### src/rtl/pc_gen_if.sv
// Fetch-stage redirect/control bundle between the pipeline control logic
// (master) and the program-counter generator (slave).
interface pc_gen_if #(
   parameter int XLEN = 32
);
   logic            stall;
   logic            exception;
   logic            branch_taken;
   logic [XLEN-1:0] branch_target;
   logic            ret;
   logic            jump;
   logic [XLEN-1:0] jump_target;
   logic            call;
   logic [XLEN-1:0] pc;
   logic [XLEN-1:0] pc_next;
   logic            ras_empty;
   logic            ras_full;
   logic            misalign_err;

   modport master (
      output stall, exception, branch_taken, branch_target,
             ret, jump, jump_target, call,
      input  pc, pc_next, ras_empty, ras_full, misalign_err
   );

   modport slave (
      input  stall, exception, branch_taken, branch_target,
             ret, jump, jump_target, call,
      output pc, pc_next, ras_empty, ras_full, misalign_err
   );
endinterface

### src/rtl/pc_gen.sv
// Registered program-counter generator with fixed-priority redirect
// selection, stall handling and a circular return-address stack.
module pc_gen #(
   parameter int              XLEN       = 32,
   parameter int              INST_BYTES = 4,
   parameter logic [XLEN-1:0] RESET_VEC  = 32'h0000_0000,
   parameter logic [XLEN-1:0] EXC_VEC    = 32'h0000_0180,
   parameter int              RAS_DEPTH  = 4
) (
   input logic   clk,
   input logic   rst_n,
   pc_gen_if.slave bus
);
   localparam int              PTR_W      = $clog2(RAS_DEPTH);
   localparam int              CNT_W      = $clog2(RAS_DEPTH + 1);
   localparam logic [XLEN-1:0] ALIGN_MASK = XLEN'(INST_BYTES - 1);
   localparam logic [CNT_W-1:0] CNT_FULL  = CNT_W'(RAS_DEPTH);

   logic [XLEN-1:0]  pc_reg;
   logic [XLEN-1:0]  pc_sel;
   logic [XLEN-1:0]  pc_seq;
   logic             misalign_reg;
   logic             misalign_next;

   // ptr_reg is the next slot to write; the top of stack sits one below it.
   logic [XLEN-1:0]  ras_mem [RAS_DEPTH];
   logic [PTR_W-1:0] ptr_reg;
   logic [PTR_W-1:0] ptr_next;
   logic [PTR_W-1:0] top_idx;
   logic [CNT_W-1:0] cnt_reg;
   logic [CNT_W-1:0] cnt_next;
   logic             ras_nonempty;
   logic             ret_wins;
   logic             do_pop;
   logic             do_push;
   logic             ras_wr_en;
   logic [PTR_W-1:0] ras_wr_idx;
   logic             is_redirect;

   assign pc_seq       = pc_reg + XLEN'(INST_BYTES);
   assign top_idx      = ptr_reg - PTR_W'(1);
   assign ras_nonempty = (cnt_reg != '0);
   assign do_pop       = ret_wins && ras_nonempty;
   assign do_push      = bus.call && !bus.stall && !bus.exception;

   // Next-PC selection by fixed priority; stall freezes everything except an exception.
   always_comb begin
      pc_sel        = pc_reg;
      misalign_next = misalign_reg;
      ret_wins      = 1'b0;
      is_redirect   = 1'b0;
      if (bus.exception) begin
         pc_sel        = EXC_VEC;
         misalign_next = 1'b0;
      end else if (!bus.stall) begin
         if (bus.branch_taken) begin
            pc_sel      = bus.branch_target;
            is_redirect = 1'b1;
         end else if (bus.ret) begin
            ret_wins    = 1'b1;
            pc_sel      = ras_nonempty ? ras_mem[top_idx] : bus.jump_target;
            is_redirect = 1'b1;
         end else if (bus.jump) begin
            pc_sel      = bus.jump_target;
            is_redirect = 1'b1;
         end else begin
            pc_sel = pc_seq;
         end
         // Only computed targets can be misaligned; the sequential path keeps the flag.
         if (is_redirect) begin
            misalign_next = |(pc_sel & ALIGN_MASK);
         end
      end
   end

   // RAS bookkeeping: a simultaneous push and pop overwrites the old top in place.
   always_comb begin
      ptr_next   = ptr_reg;
      cnt_next   = cnt_reg;
      ras_wr_en  = 1'b0;
      ras_wr_idx = ptr_reg;
      if (do_push && do_pop) begin
         ras_wr_en  = 1'b1;
         ras_wr_idx = top_idx;
      end else if (do_push) begin
         ras_wr_en  = 1'b1;
         ras_wr_idx = ptr_reg;
         ptr_next   = ptr_reg + PTR_W'(1);
         if (cnt_reg != CNT_FULL) begin
            cnt_next = cnt_reg + CNT_W'(1);
         end
      end else if (do_pop) begin
         ptr_next = top_idx;
         cnt_next = cnt_reg - CNT_W'(1);
      end
   end

   // PC, RAS pointer/count and misalignment flag registers.
   always_ff @(posedge clk or negedge rst_n) begin
      if (!rst_n) begin
         pc_reg       <= RESET_VEC;
         ptr_reg      <= '0;
         cnt_reg      <= '0;
         misalign_reg <= 1'b0;
      end else begin
         pc_reg       <= pc_sel;
         ptr_reg      <= ptr_next;
         cnt_reg      <= cnt_next;
         misalign_reg <= misalign_next;
      end
   end

   // RAS storage; contents need no reset since the count guards every read.
   always_ff @(posedge clk) begin
      if (ras_wr_en) begin
         ras_mem[ras_wr_idx] <= pc_seq;
      end
   end

   assign bus.pc           = pc_reg;
   assign bus.pc_next      = pc_seq;
   assign bus.ras_empty    = (cnt_reg == '0);
   assign bus.ras_full     = (cnt_reg == CNT_FULL);
   assign bus.misalign_err = misalign_reg;
endmodule

### src/flat_wrapper.sv
// flat-port wrapper written by rule: the top's interface ports become plain ports
module pc_gen_flat 
#(
   parameter int              XLEN       = 32,
   parameter int              INST_BYTES = 4,
   parameter logic [XLEN-1:0] RESET_VEC  = 32'h0000_0000,
   parameter logic [XLEN-1:0] EXC_VEC    = 32'h0000_0180,
   parameter int              RAS_DEPTH  = 4
)
  (clk, rst_n, bus_stall, bus_exception, bus_branch_taken, bus_branch_target, bus_ret, bus_jump, bus_jump_target, bus_call, bus_pc, bus_pc_next, bus_ras_empty, bus_ras_full, bus_misalign_err);
  pc_gen_if #(.XLEN(XLEN)) bus_i ();
  input logic clk;
  input logic rst_n;
  input wire logic [$bits(bus_i.stall)-1:0] bus_stall;
  input wire logic [$bits(bus_i.exception)-1:0] bus_exception;
  input wire logic [$bits(bus_i.branch_taken)-1:0] bus_branch_taken;
  input wire logic [$bits(bus_i.branch_target)-1:0] bus_branch_target;
  input wire logic [$bits(bus_i.ret)-1:0] bus_ret;
  input wire logic [$bits(bus_i.jump)-1:0] bus_jump;
  input wire logic [$bits(bus_i.jump_target)-1:0] bus_jump_target;
  input wire logic [$bits(bus_i.call)-1:0] bus_call;
  output wire logic [$bits(bus_i.pc)-1:0] bus_pc;
  output wire logic [$bits(bus_i.pc_next)-1:0] bus_pc_next;
  output wire logic [$bits(bus_i.ras_empty)-1:0] bus_ras_empty;
  output wire logic [$bits(bus_i.ras_full)-1:0] bus_ras_full;
  output wire logic [$bits(bus_i.misalign_err)-1:0] bus_misalign_err;
  assign bus_i.stall = bus_stall;
  assign bus_i.exception = bus_exception;
  assign bus_i.branch_taken = bus_branch_taken;
  assign bus_i.branch_target = bus_branch_target;
  assign bus_i.ret = bus_ret;
  assign bus_i.jump = bus_jump;
  assign bus_i.jump_target = bus_jump_target;
  assign bus_i.call = bus_call;
  assign bus_pc = bus_i.pc;
  assign bus_pc_next = bus_i.pc_next;
  assign bus_ras_empty = bus_i.ras_empty;
  assign bus_ras_full = bus_i.ras_full;
  assign bus_misalign_err = bus_i.misalign_err;
  pc_gen #(.XLEN(XLEN), .INST_BYTES(INST_BYTES), .RESET_VEC(RESET_VEC), .EXC_VEC(EXC_VEC), .RAS_DEPTH(RAS_DEPTH)) u_core (.clk(clk), .rst_n(rst_n), .bus(bus_i));
endmodule
### config.mk
export PLATFORM = ihp-sg13g2
export DESIGN_NAME = pc_gen_flat
export DESIGN_NICKNAME = d
export VERILOG_FILES = /design/src/rtl/pc_gen_if.sv /design/src/rtl/pc_gen.sv /design/src/flat_wrapper.sv
export SDC_FILE = /design/constraint.sdc
export NUM_CORES = 1
export LEC_CHECK = 0
export BUFFER_PORTS_ARGS = -buffer_cell sg13g2_buf_2
export CELL_PAD_IN_SITES_DETAIL_PLACEMENT = 1
export CELL_PAD_IN_SITES_GLOBAL_PLACEMENT = 1
export CORE_ASPECT_RATIO = 1.4
export CORE_MARGIN = 25
export CORE_UTILIZATION = 50
export CTS_CLUSTER_DIAMETER = 50
export CTS_CLUSTER_SIZE = 6
export DETAILED_ROUTE_END_ITERATION = 10
export PLACE_DENSITY_LB_ADDON = 0.1
export RECOVER_POWER = 25
export SYNTH_ARGS = -nofsm -noshare
export SYNTH_HDL_FRONTEND = slang
export SYNTH_SLANG_ARGS = --single-unit
### constraint.sdc
create_clock -name clk -period 3.55 [get_ports clk]
set_clock_uncertainty 0.05 [all_clocks]
set_input_delay 0.1775 -clock clk [delete_from_list [all_inputs] [get_ports clk]]
set_output_delay 0.1775 -clock clk [all_outputs]
set_load 0.02 [all_outputs]
==> impl_results.md, run 1 <==
* Mapped Area at ~16000 um^2
* Largest vdd supply drop at 5.02 mV
* Post-synthesis xor/xnor area fraction at 2.91%
* Final net count at roughly 1400
* # diodes at 0
* Max Fclk at 380 MHz
* Tap Cells at 0
* Worst-path maximum fanout at 8
* Vias per Instance at around 6.4
* Metal3 wire len at around 18000 um
* PD cells at between 300 and 400 nW/um^2
* Setup slack after placement at 1.37 ns
* Clock Latency Late Sink at 0.37 ns
* Finished Cell Area at 20100 um^2
* Clock period minus worst slack at about 2.6 ns
* DR WL/cell at 33.7 um
* Setup ws final at a little over 0.9 ns
* Initial core utilization at 51.0%
* Simple-Gate Fraction of Synth Area at ~16%
* IO Pins at between 100 and 150
* Hold path cells at 5
* DR pass1 iterations at 4
* Global-route wire length before repair at ~65000 um
* Mapped Cells at 970
* Core Region at 32300 um^2
* Mean Syn Cell Area at 17.0 um^2
* Largest family of logic cells by synthesized area: simple AND/OR/NAND/NOR gates
* Seq/Total Area, Yosys at 49.3%
* # setup viols final at 0
* Mux share of post-synthesis cell area at between 9 and 10%
* Port bufs at 138
* CP Capture Type: output pin
* Max FFs per register at 128
* Fin. Hold Viols at 0
* Most common cell after layout, fill and taps aside: o21ai_1
* Clock root buffer: buf_8
* Slew Limit Fails at 0
* Most frequent cells in the layout: o21ai_1, dfrbpq_1, nand2_1, tiehi, buf_1
* Die W at 203 um
* Final Cycle Share at 74.2%
* Routability-driven placement congestion ratio at roughly 0.55
* FILL cells at between 2000 and 2500
* CTS tree: built
* GRT overflow at 0
* Max-fanout violation count at 1
* Setup total negative slack at 0 ns
* Area of the multi-input gates at between 7000 and 8000 um^2
* Actual transition at the worst max-transition pin at roughly 0.5 ns
* Top routing layer in use: Metal5
* WP data required at 3.32 ns
* Unrepaired setup endpoints after global routing: no
* Post-CTS Setup Bufs at 0
* Path depth of the worst reg2reg path at 9
* Critical path class: reg2out
* Number of synthesized register bits at about 170
* Post-DP Area at around 19000 um^2
* Cells after DPL at ~1200
* Initial antenna violation count at 0
* Status: finished with violations
* Area leader, netlist: dfrbpq_1
* Routed WL at about 44000 um
* Vias in the first global route at between 8000 and 9000
* H-tree depth reported by CTS at 5
* Setup crit start kind: flip-flop
* DR vias at 8275
* Max-cap viol count at 0
* Wire length on Metal2 at roughly 24000 um
* Leakage at about 750 nW
* Metal4 wire len at 2060 um
* Cell Count, Final, Fillers Out at ~1300
* Clock sinks at between 150 and 200
* Longest Clk Path Bufs at 3
* Rows at 56
* Layout cell share with drive strength beyond 1 at 12.5%
* Antenna-violating nets left at 0
* YS warnings at 1
* Drt drc at 0
* Slew headroom at 80.1%
* Failing checks: max-fanout violations
* CTS clk-pin slew, worst paths at about 0.030 ns
* Initial drt markers at around 540
* Hold WC Path Type: in2reg
* Die Y-Extent at 265 um
* Area growth syn-to-layout at 22.0%
* Largest net degree at the start of global routing at 17
* Synth area leaders: dfrbpq_1, o21ai_1, mux4_1
* Critical Path AT at 2.41 ns
* Fin util at ~62%
* Compound-Gate Fraction of Synth Area at 15.5%
* Die area at 53900 um^2
* Register area at 8130 um^2
* Post-synth top area share at 49.3%
* Cts repair resizes at 0
* Total CTS buffers at 49
* DPL Wire Length at 33800 um
* Tot GR Track Use at a little over a tenth
* Synth cell types at 33
==> routing by layer <==
layer	GRT usage [%]	vias to the layer above
Metal5	0	-
Metal2	28.7	3955
Metal1	-	4081
Metal4	0.626	2
Metal3	15.4	237
==> synth_stat cells <==
cell type,n
a21o_1,11
a21oi_1,13
a221oi_1,27
a22oi_1,13
and2_1,20
and3_1,5
and4_1,4
buf_1,36
buf_2,42
buf_4,5
buf_8,4
dfrbpq_1,166
inv_1,68
mux2_1,17
mux4_1,32
nand2_1,157
nand2b_1,8
nand3_1,26
nand3b_1,2
nand4_1,24
nor2_1,29
nor2b_1,1
nor3_1,16
nor3_2,3
nor4_1,4
nor4_2,1
o21ai_1,194
or2_1,4
or3_1,2
or4_1,2
tiehi,1
xnor2_1,23
xor2_1,10
==> final timing paths <==
| kind | startpoint | to | slack, ns |
|---|---|---|---|
| setup / recovery | u_core.bus.pc[2] | bus_pc_next[17] | 0.92 |
| hold / removal | bus_branch_target[26] | u_core.bus.pc[26] | 0.04 |
| setup reg to reg | u_core.ptr_reg[0] | u_core.ras_mem[2][19] | 1.34 |
| hold reg to reg | u_core.ras_mem[2][20] | u_core.ras_mem[2][20] | 0.23 |
| max in group asynchronous | rst_n | u_core.bus.pc[16] | 2.74 |
| min in group asynchronous | rst_n | u_core.bus.pc[9] | 0.14 |
==> through the flow <==
stage,hold slack [ns],total power [W]
2_1_floorplan,0.212,0.00494
3_3_place_gp,0.222,0.00538
3_5_place_dp,0.229,0.00546
4_1_cts,0.00385,0.00745
5_1_grt,0.0155,0.00773
6_report,0.0422,0.00743
==> final cells by class <==
type,count,area share [%]
Timing Repair Buffer,236,9.82
Clock inverter,6,0.162
Multi-Input combinational cell,648,35.6
Sequential cell,166,40.4
Clock buffer,49,7.48
Inverter,68,1.84
Tie cell,128,4.62
==> power breakdown <==
part / internal (W) / switching (W)
logic: 0.000798 / 0.000832
registers: 0.00353 / 0.000305
clock network: 0.00134 / 0.000630
==> cells by family (layout without fill, tap and decap cells) <==
kind of cell | after synthesis | in the layout
and+or+nand+nor | 308 | 308
AOI/OAI and AO/OA | 258 | 258
DFF | 166 | 166
buffers and inverters | 155 | 359
muxes | 49 | 49
xor gates and xnor gates | 33 | 33
other | 1 | 128
==> worst max-delay path, stage by stage (launching register included) <==
cell	delay [ns]
dfrbpq_1	0.27
nand4_1	0.43
nor4_1	0.47
buf_1	0.26
nand3_1	0.17
xor2_1	0.25
inv_1	0.07
buf_2	0.11
==> repair_timing <==
| action | 4_1_cts | 5_1_grt |
|---|---|---|
| setup endpoints to repair | 0 | 0 |
| hold endpoints to repair | 6 | 0 |
| hold buffers | 7 | 0 |
No activity file was read; power rests on OpenSTA's default activity.
==> inputs of run 2 (changes only) <==
Settings changed: CORE_UTILIZATION 50 to 42.
Clock period 3.55 ns to 2.14 ns, I/O delays scaled along.
==> run 2 against run 1 <==
  * The flow still finishes with violations (max-fanout violations)
  * Cell count up 6.9%
  * Register-to-register slack lost 1.2 ns
  * Clock power rose by 66%
  * Critical path depth is the same
  * Core utilization fell by 7.2 points
  * Sequential power grew 65%
  * Worst setup slack worse by 0.78 ns
  * Sequential share of layout area shrank 1.9 points
  * Global-route usage decreased by 1.2 points
  * First-iteration DRC count fell by 19%
  * Largest cell class unchanged
==> impl_results.md, run 2 (synthesis gave the netlist of run 1 again) <==
* Status: finished with violations (unchanged)
* Failing checks: max-fanout violations (unchanged)
* Initial core utilization at 42.9% (was 51.0%)
* Wire length on Metal2 at 25400 um (was 23900 um)
* Most frequent cells in the layout: o21ai_1, dfrbpq_1, nand2_1, buf_1, buf_2 (was o21ai_1, dfrbpq_1, nand2_1, tiehi, buf_1)
* Final net count at 1459 (was 1369)
* Max FFs per register at 128 (unchanged)
* FILL cells at 2584 (was 2129)
* Max Fclk at 499 MHz
* Crit path launch: u_core.bus.pc[5] (was u_core.bus.pc[2])
* # setup viols final at 0 (unchanged)
* PD cells at 588 nW/um^2 (was 370 nW/um^2)
* Slowest stage delay, CP at 0.39 ns (was 0.47 ns)
* Register area at 8140 um^2 (was 8130 um^2)
* Area growth syn-to-layout at 28.2% (was 22.0%)
* Largest vdd supply drop at 9.80 mV (was 5.02 mV)
* Clock Latency Late Sink at 0.38 ns (was 0.37 ns)
* Crit path buffers/inverters at 2 (was 3)
* Die W at 217 um (was 203 um)
* Fin. Hold Viols at 0 (unchanged)
* Total CTS buffers at 49 (unchanged)
* DR pass1 iterations at 5 (was 4)
* H-tree depth reported by CTS at 5 (unchanged)
* # diodes at 0 (unchanged)
* DR WL/cell at 32.6 um (was 33.7 um)
* Hold WC Path Type: in2reg (unchanged)
* Clock root buffer: buf_8 (unchanged)
* Hold_sp: bus_branch_target[28] (was bus_branch_target[26])
* WP data required at 2.35 ns (was 3.32 ns)
* Area of the multi-input gates at 7180 um^2 (was 7170 um^2)
* Crit-path cells: nand4_1 > buf_2 > nor2_1 > xnor2_1 > a21o_1 > o21ai_1 > dlygate4sd3_1 (was nand4_1 > nor4_1 > buf_1 > nand3_1 > xor2_1 > inv_1 > buf_2)
* Max-cap viol count at 0 (unchanged)
* Antenna-violating nets left at 0 (unchanged)
* Setup total negative slack at 0 ns (unchanged)
* Most common cell after layout, fill and taps aside: o21ai_1 (unchanged)
* Routability-driven placement congestion ratio at 0.531 (was 0.552)
* Slew headroom at 81.6% (was 80.1%)
* Actual transition at the worst max-transition pin at 0.461 ns (was 0.498 ns)
* Unrepaired setup endpoints after global routing: no (unchanged)
* Cells after DPL at 1255 (was 1239)
* Path depth of the worst reg2reg path at 7 (was 9)
* Global-route wire length before repair at 66500 um (was 65400 um)
* CTS clk-pin slew, worst paths at 0.03 ns (about the same)
* DR vias at 8418 (was 8275)
* Initial drt markers at 435 (was 535)
* Tot GR Track Use at 9.54% (was 10.8%)
* Drt drc at 0 (unchanged)
* WHS at 0.0107 ns (was 0.0422 ns)
* Longest Clk Path Bufs at 3 (unchanged)
* Hold path cells at 5 (unchanged)
* CP Capture Type: flip-flop (was output pin)
* Die area at 61800 um^2 (was 53900 um^2)
* Critical path depth at 7 (unchanged)
* Rows at 61 (was 56)
* Critical path class: reg2reg (was reg2out)
* Port bufs at 138 (unchanged)
* Max-fanout violation count at 1 (unchanged)
* Final Cycle Share at 93.6%
* Metal4 wire len at 1350 um (was 2060 um)
* Cell Count, Final, Fillers Out at 1391 (was 1301)
* Metal3 wire len at 18600 um (was 18000 um)
* Initial antenna violation count at 0 (unchanged)
* Core Region at 38400 um^2 (was 32300 um^2)
* DPL Wire Length at 34800 um (was 33800 um)
* Vias per Instance at 6.05 (was 6.36)
* IO Pins at 139 (unchanged)
* GRT overflow at 0 (unchanged)
* Layout cell share with drive strength beyond 1 at 14.4% (was 12.5%)
* Clock sinks at 166 (unchanged)
* Top cell family by delay on the critical path: buffers and inverters (was simple AND/OR/NAND/NOR gates)
* Leakage at 1080 nW (was 751 nW)
* CTS tree: built (unchanged)
* Largest net degree at the start of global routing at 17 (unchanged)
* Setup crit start kind: flip-flop (unchanged)
* Die Y-Extent at 284 um (was 265 um)
* Vias in the first global route at 8781 (was 8555)
* Worst path slowest cell: dlygate4sd3_1 (was nor4_1)
* Critical Path AT at 2.21 ns (was 2.41 ns)
* Worst-path maximum fanout at 6 (was 8)
* Routed WL at 45400 um (was 43900 um)
* Clock period minus worst slack at ~2.0 ns
* Slew Limit Fails at 0 (unchanged)
* Tap Cells at 0 (unchanged)
* R2R Path Start: u_core.bus.pc[5] (was u_core.ptr_reg[0])
run 2: cell count changes in the layout (fill, tap and decap cells not counted):
cell / change
buf_1: +30
buf_2: +28
buf_4: +2
buf_8: +2
dfrbpq_1: -3
dfrbpq_2: +3
dlygate4sd3_1: +28
nor2_1: -3
nor2_2: +3
run 2: worst paths after layout:
check / slack [ns] / end
worst max-delay path: 0.14 / u_core.bus.pc[8]
worst min-delay path: 0.01 / u_core.bus.pc[28]
worst max register to register: 0.14 / u_core.bus.pc[8]
worst min register to register: 0.23 / u_core.ras_mem[0][7]
max in group asynchronous: 1.02 / u_core.bus.pc[3]
min in group asynchronous: 0.41 / u_core.cnt_reg[2]
run 2: report_power, final:
part           internal, W  switching, W
Clock              0.00223       0.00106
Combinational      0.00142       0.00141
Sequential         0.00585      0.000467
Total              0.00949       0.00293
run 2: stage by stage:
stage / total power (W) / instance area [um^2] / setup WS, ns / utilization, %
floorplan: 0.00820 / 17400 / 0.678 / -
global placement: 0.00899 / 18700 / 0.332 / 48.6
detailed placement: 0.00909 / 18700 / 0.297 / 48.6
CTS: 0.0124 / 20900 / 0.0119 / 54.3
global route: 0.0130 / 21100 / 0.00758 / 55.0
finish: 0.0124 / 21100 / 0.138 / 55.0
run 2: area by class of cell:
cell class                 count  share of cell area [%]
clock buffer                  49                    7.12
inverter                      68                    1.75
multi-input combinational    648                    34.0
tie                          128                    4.40
sequential                   166                    38.5
timing repair buffer         326                    14.1
clock inverter                 6                   0.155
run 2: timing repair:
action | 4_1_cts | 5_1_grt
cloned | 0 | 0
hold buffers | 34 | 1
setup buffers | 10 | 36
resized for setup | 3 | 8
setup endpoints to repair | 15 | 25
endpoints found under the hold margin | 29 | 1
pin swaps | 5 | 11
run 2: layer usage:
metal	GRT usage, %	share of wire [%]
Metal5	0	0.018
Metal4	0.537	3.0
Metal3	14.0	41
Metal2	24.9	56
run 2: worst reg2reg max path, delay by kind of cell, from the launching register on:
kind / cells / stage delay [ns]
DFF: 1 / 0.22
AOI/OAI and AO/OA: 2 / 0.25
buffers and inverters: 2 / 0.56
xor gates and xnor gates: 1 / 0.36
and+or+nand+nor: 2 / 0.44
==> inputs of run 3 (changes only) <==
Settings changed: CELL_PAD_IN_SITES_DETAIL_PLACEMENT 1 to 2, CELL_PAD_IN_SITES_GLOBAL_PLACEMENT 1 to 2, CORE_UTILIZATION 42 to 39.
Clock period 2.14 ns to 2.2 ns, I/O delays scaled along.
==> run 3 against run 2 <==
  * The flow still finishes with violations (max-fanout violations)
  * Register-to-register slack improved by 0.04 ns
  * Clock power fell by 2%
  * Worst setup slack improved by 0.036 ns
  * First-iteration DRC count rose by 3.2%
  * Count of clock-buffer cells in the layout did not move
  * Via count rose by 0.95%
  * Critical path type unchanged
==> impl_results.md, run 3 (synthesis gave the netlist of run 1 again) <==
* Tap Cells at 0 (unchanged)
* Die W at 224 um (was 217 um)
* Post-DP Area at 18800 um^2 (was 18700 um^2)
* Layout cell share with drive strength beyond 1 at 15.0% (was 14.4%)
* Failing checks: max-fanout violations (unchanged)
* Core Region at 41300 um^2 (was 38400 um^2)
* CTS tree: built (unchanged)
* Global-route wire length before repair at 71400 um (was 66500 um)
* Clock Latency Late Sink at 0.38 ns (about the same)
* Initial drt markers at 449 (was 435)
* # diodes at 0 (unchanged)
* Logic pwr share at 23.0% (was 22.7%)
* H-tree depth reported by CTS at 5 (unchanged)
* Most frequent cells in the layout: o21ai_1, buf_1, dfrbpq_1, nand2_1, buf_2 (was o21ai_1, dfrbpq_1, nand2_1, buf_1, buf_2)
* Sw Pwr at 0.00294 W (was 0.00293 W)
* Drt drc at 0 (unchanged)
* Die area at 65600 um^2 (was 61800 um^2)
* Antenna-violating nets left at 0 (unchanged)
* Largest vdd supply drop at 12.4 mV (was 9.80 mV)
* Slew headroom at 81.8% (was 81.6%)
* Clock period minus worst slack at 2.03 ns (was 2.00 ns)
* CTS clk-pin slew, worst paths at 0.03 ns (about the same)
* Slew Limit Fails at 0 (unchanged)
* Most common cell after layout, fill and taps aside: o21ai_1 (unchanged)
* # setup viols final at 0 (unchanged)
* Finished Cell Area at 21400 um^2 (was 21100 um^2)
* CP Capture Type: flip-flop (unchanged)
* PD cells at 571 nW/um^2 (was 588 nW/um^2)
* DR pass1 iterations at 4 (was 5)
* R2r endpoint: u_core.bus.pc[30] (was u_core.bus.pc[8])
* Slack of the worst reg-to-reg path at 0.17 ns (was 0.14 ns)
* Leakage at 1350 nW (was 1080 nW)
* Vias per Instance at 6.00 (was 6.05)
* WP data required at 2.41 ns (was 2.35 ns)
* Port bufs at 138 (unchanged)
* Critical path class: reg2reg (unchanged)
* Worst-path maximum fanout at 7 (was 6)
* Seq pwr share at 50.6% (was 50.8%)
* Max Fclk at 494 MHz (was 499 MHz)
* Initial antenna violation count at 0 (unchanged)
* DR WL/cell at 34.7 um (was 32.6 um)
* Net Sw Frac at 24.1% (was 23.6%)
* Final net count at 1484 (was 1459)
* Crit path launch: u_core.cnt_reg[0] (was u_core.bus.pc[5])
* IO Pins at 139 (unchanged)
* Internal cell power at 0.00924 W (was 0.00949 W)
* Final Cycle Share at 92.1% (was 93.6%)
* Actual transition at the worst max-transition pin at 0.456 ns (was 0.461 ns)
* Hold WC Path Type: in2reg (unchanged)
* Max FFs per register at 128 (unchanged)
* Total CTS buffers at 49 (unchanged)
* Fin util at 51.7% (was 55.0%)
* Critical Path AT at 2.24 ns (was 2.21 ns)
* Max-cap viol count at 0 (unchanged)
* Setup crit start kind: flip-flop (unchanged)
* Area growth syn-to-layout at 29.5% (was 28.2%)
* Initial core utilization at 39.9% (was 42.9%)
* Max-fanout violation count at 1 (unchanged)
* Cell Count, Final, Fillers Out at 1416 (was 1391)
* DPL Wire Length at 37700 um (was 34800 um)
* Worst Setup EP: u_core.bus.pc[30] (was u_core.bus.pc[8])
* Path depth of the worst reg2reg path at 8 (was 7)
* Vias in the first global route at 9016 (was 8781)
* Pwr Total at 0.0122 W (was 0.0124 W)
* Largest net degree at the start of global routing at 17 (unchanged)
* DR vias at 8498 (was 8418)
* Die Y-Extent at 293 um (was 284 um)
* Fin. Hold Viols at 0 (unchanged)
* Tot GR Track Use at 9.71% (was 9.54%)
* GRT overflow at 0 (unchanged)
* Cells after DPL at 1271 (was 1255)
* R2R Path Start: u_core.cnt_reg[0] (was u_core.bus.pc[5])
* Status: finished with violations (unchanged)
* Clock sinks at 166 (unchanged)
* Longest Clk Path Bufs at 3 (unchanged)
* Clock root buffer: buf_8 (unchanged)
* Rows at 63 (was 61)
* Routed WL at 49200 um (was 45400 um)
* Routability-driven placement congestion ratio at 0.509 (was 0.531)
* Setup total negative slack at 0 ns (unchanged)
* Clock share of power at 26.4% (about the same)
==> run 3: per-layer routing <==
| metal | part of all wire [%] | wire length, um | global-route usage (%) | vias to the layer above |
|---|---|---|---|---|
| Metal5 | 0.020 | 10 | 0 | - |
| Metal4 | 1.7 | 820 | 0.140 | 2 |
| Metal3 | 41 | 20400 | 14.4 | 114 |
| Metal2 | 57 | 28000 | 25.6 | 4070 |
| Metal1 | - | - | - | 4312 |
==> run 3: repair_timing <==
item | 4_1_cts | 5_1_grt
endpoints found under the setup margin | 15 | 18
gates resized for setup | 3 | 8
cloned | 0 | 0
setup buffers | 3 | 51
hold buffers | 35 | 1
endpoints found under the hold margin | 29 | 1
pin swaps | 2 | 15
==> run 3: worst min-delay path by stage <==
stage | startpoint | end | slack (ns) | cells after the start
final | bus_branch_target[13] | u_core.bus.pc[13] | 0.01 | 4
after global routing | bus_branch_target[13] | u_core.bus.pc[13] | 0.01 | 4
after floorplan | rst_n | u_core.bus.misalign_err | 0.16 | 0
after detailed placement | u_core.ras_mem[3][22] | u_core.ras_mem[3][22] | 0.23 | 2
after global placement | u_core.ras_mem[0][30] | u_core.ras_mem[0][30] | 0.22 | 2
after CTS | bus_branch_target[28] | u_core.bus.pc[28] | 0.002 | 5
==> run 3: layout make-up <==
type | instances | area, um^2
fillers | 2590 | 19900
multi-input cells | 648 | 7190
tie cells | 128 | 929
repair buffers | 351 | 3190
inverters | 68 | 370
clock inverters | 6 | 32.7
flip-flops and latches | 166 | 8140
clock buffers | 49 | 1500
==> run 3: power groups by stage <==
stage	logic [W]	clock network (W)	registers [W]
global route	0.00306	0.00338	0.00627
floorplan	0.00196	0	0.00602
detailed placement	0.00268	0	0.00620
CTS	0.00277	0.00323	0.00617
global placement	0.00260	0	0.00617
finish	0.00280	0.00322	0.00617
==> run 3: critical path, stage by stage (launching register included) <==
cell and delay (ns):
dfrbpq_1 0.23, or3_1 0.17, inv_1 0.14, nor2_1 0.32
buf_1 0.29, o21ai_1 0.13, nor3_1 0.12, o21ai_1 0.07
dlygate4sd3_1 0.38
==> run 3: stage by stage <==
stage               hold slack, ns  setup WS (ns)
floorplan                    0.157          0.735
global placement             0.221          0.323
detailed placement           0.227          0.258
CTS                        0.00236        0.00761
global route               0.00996       -0.00745
finish                     0.00978          0.174
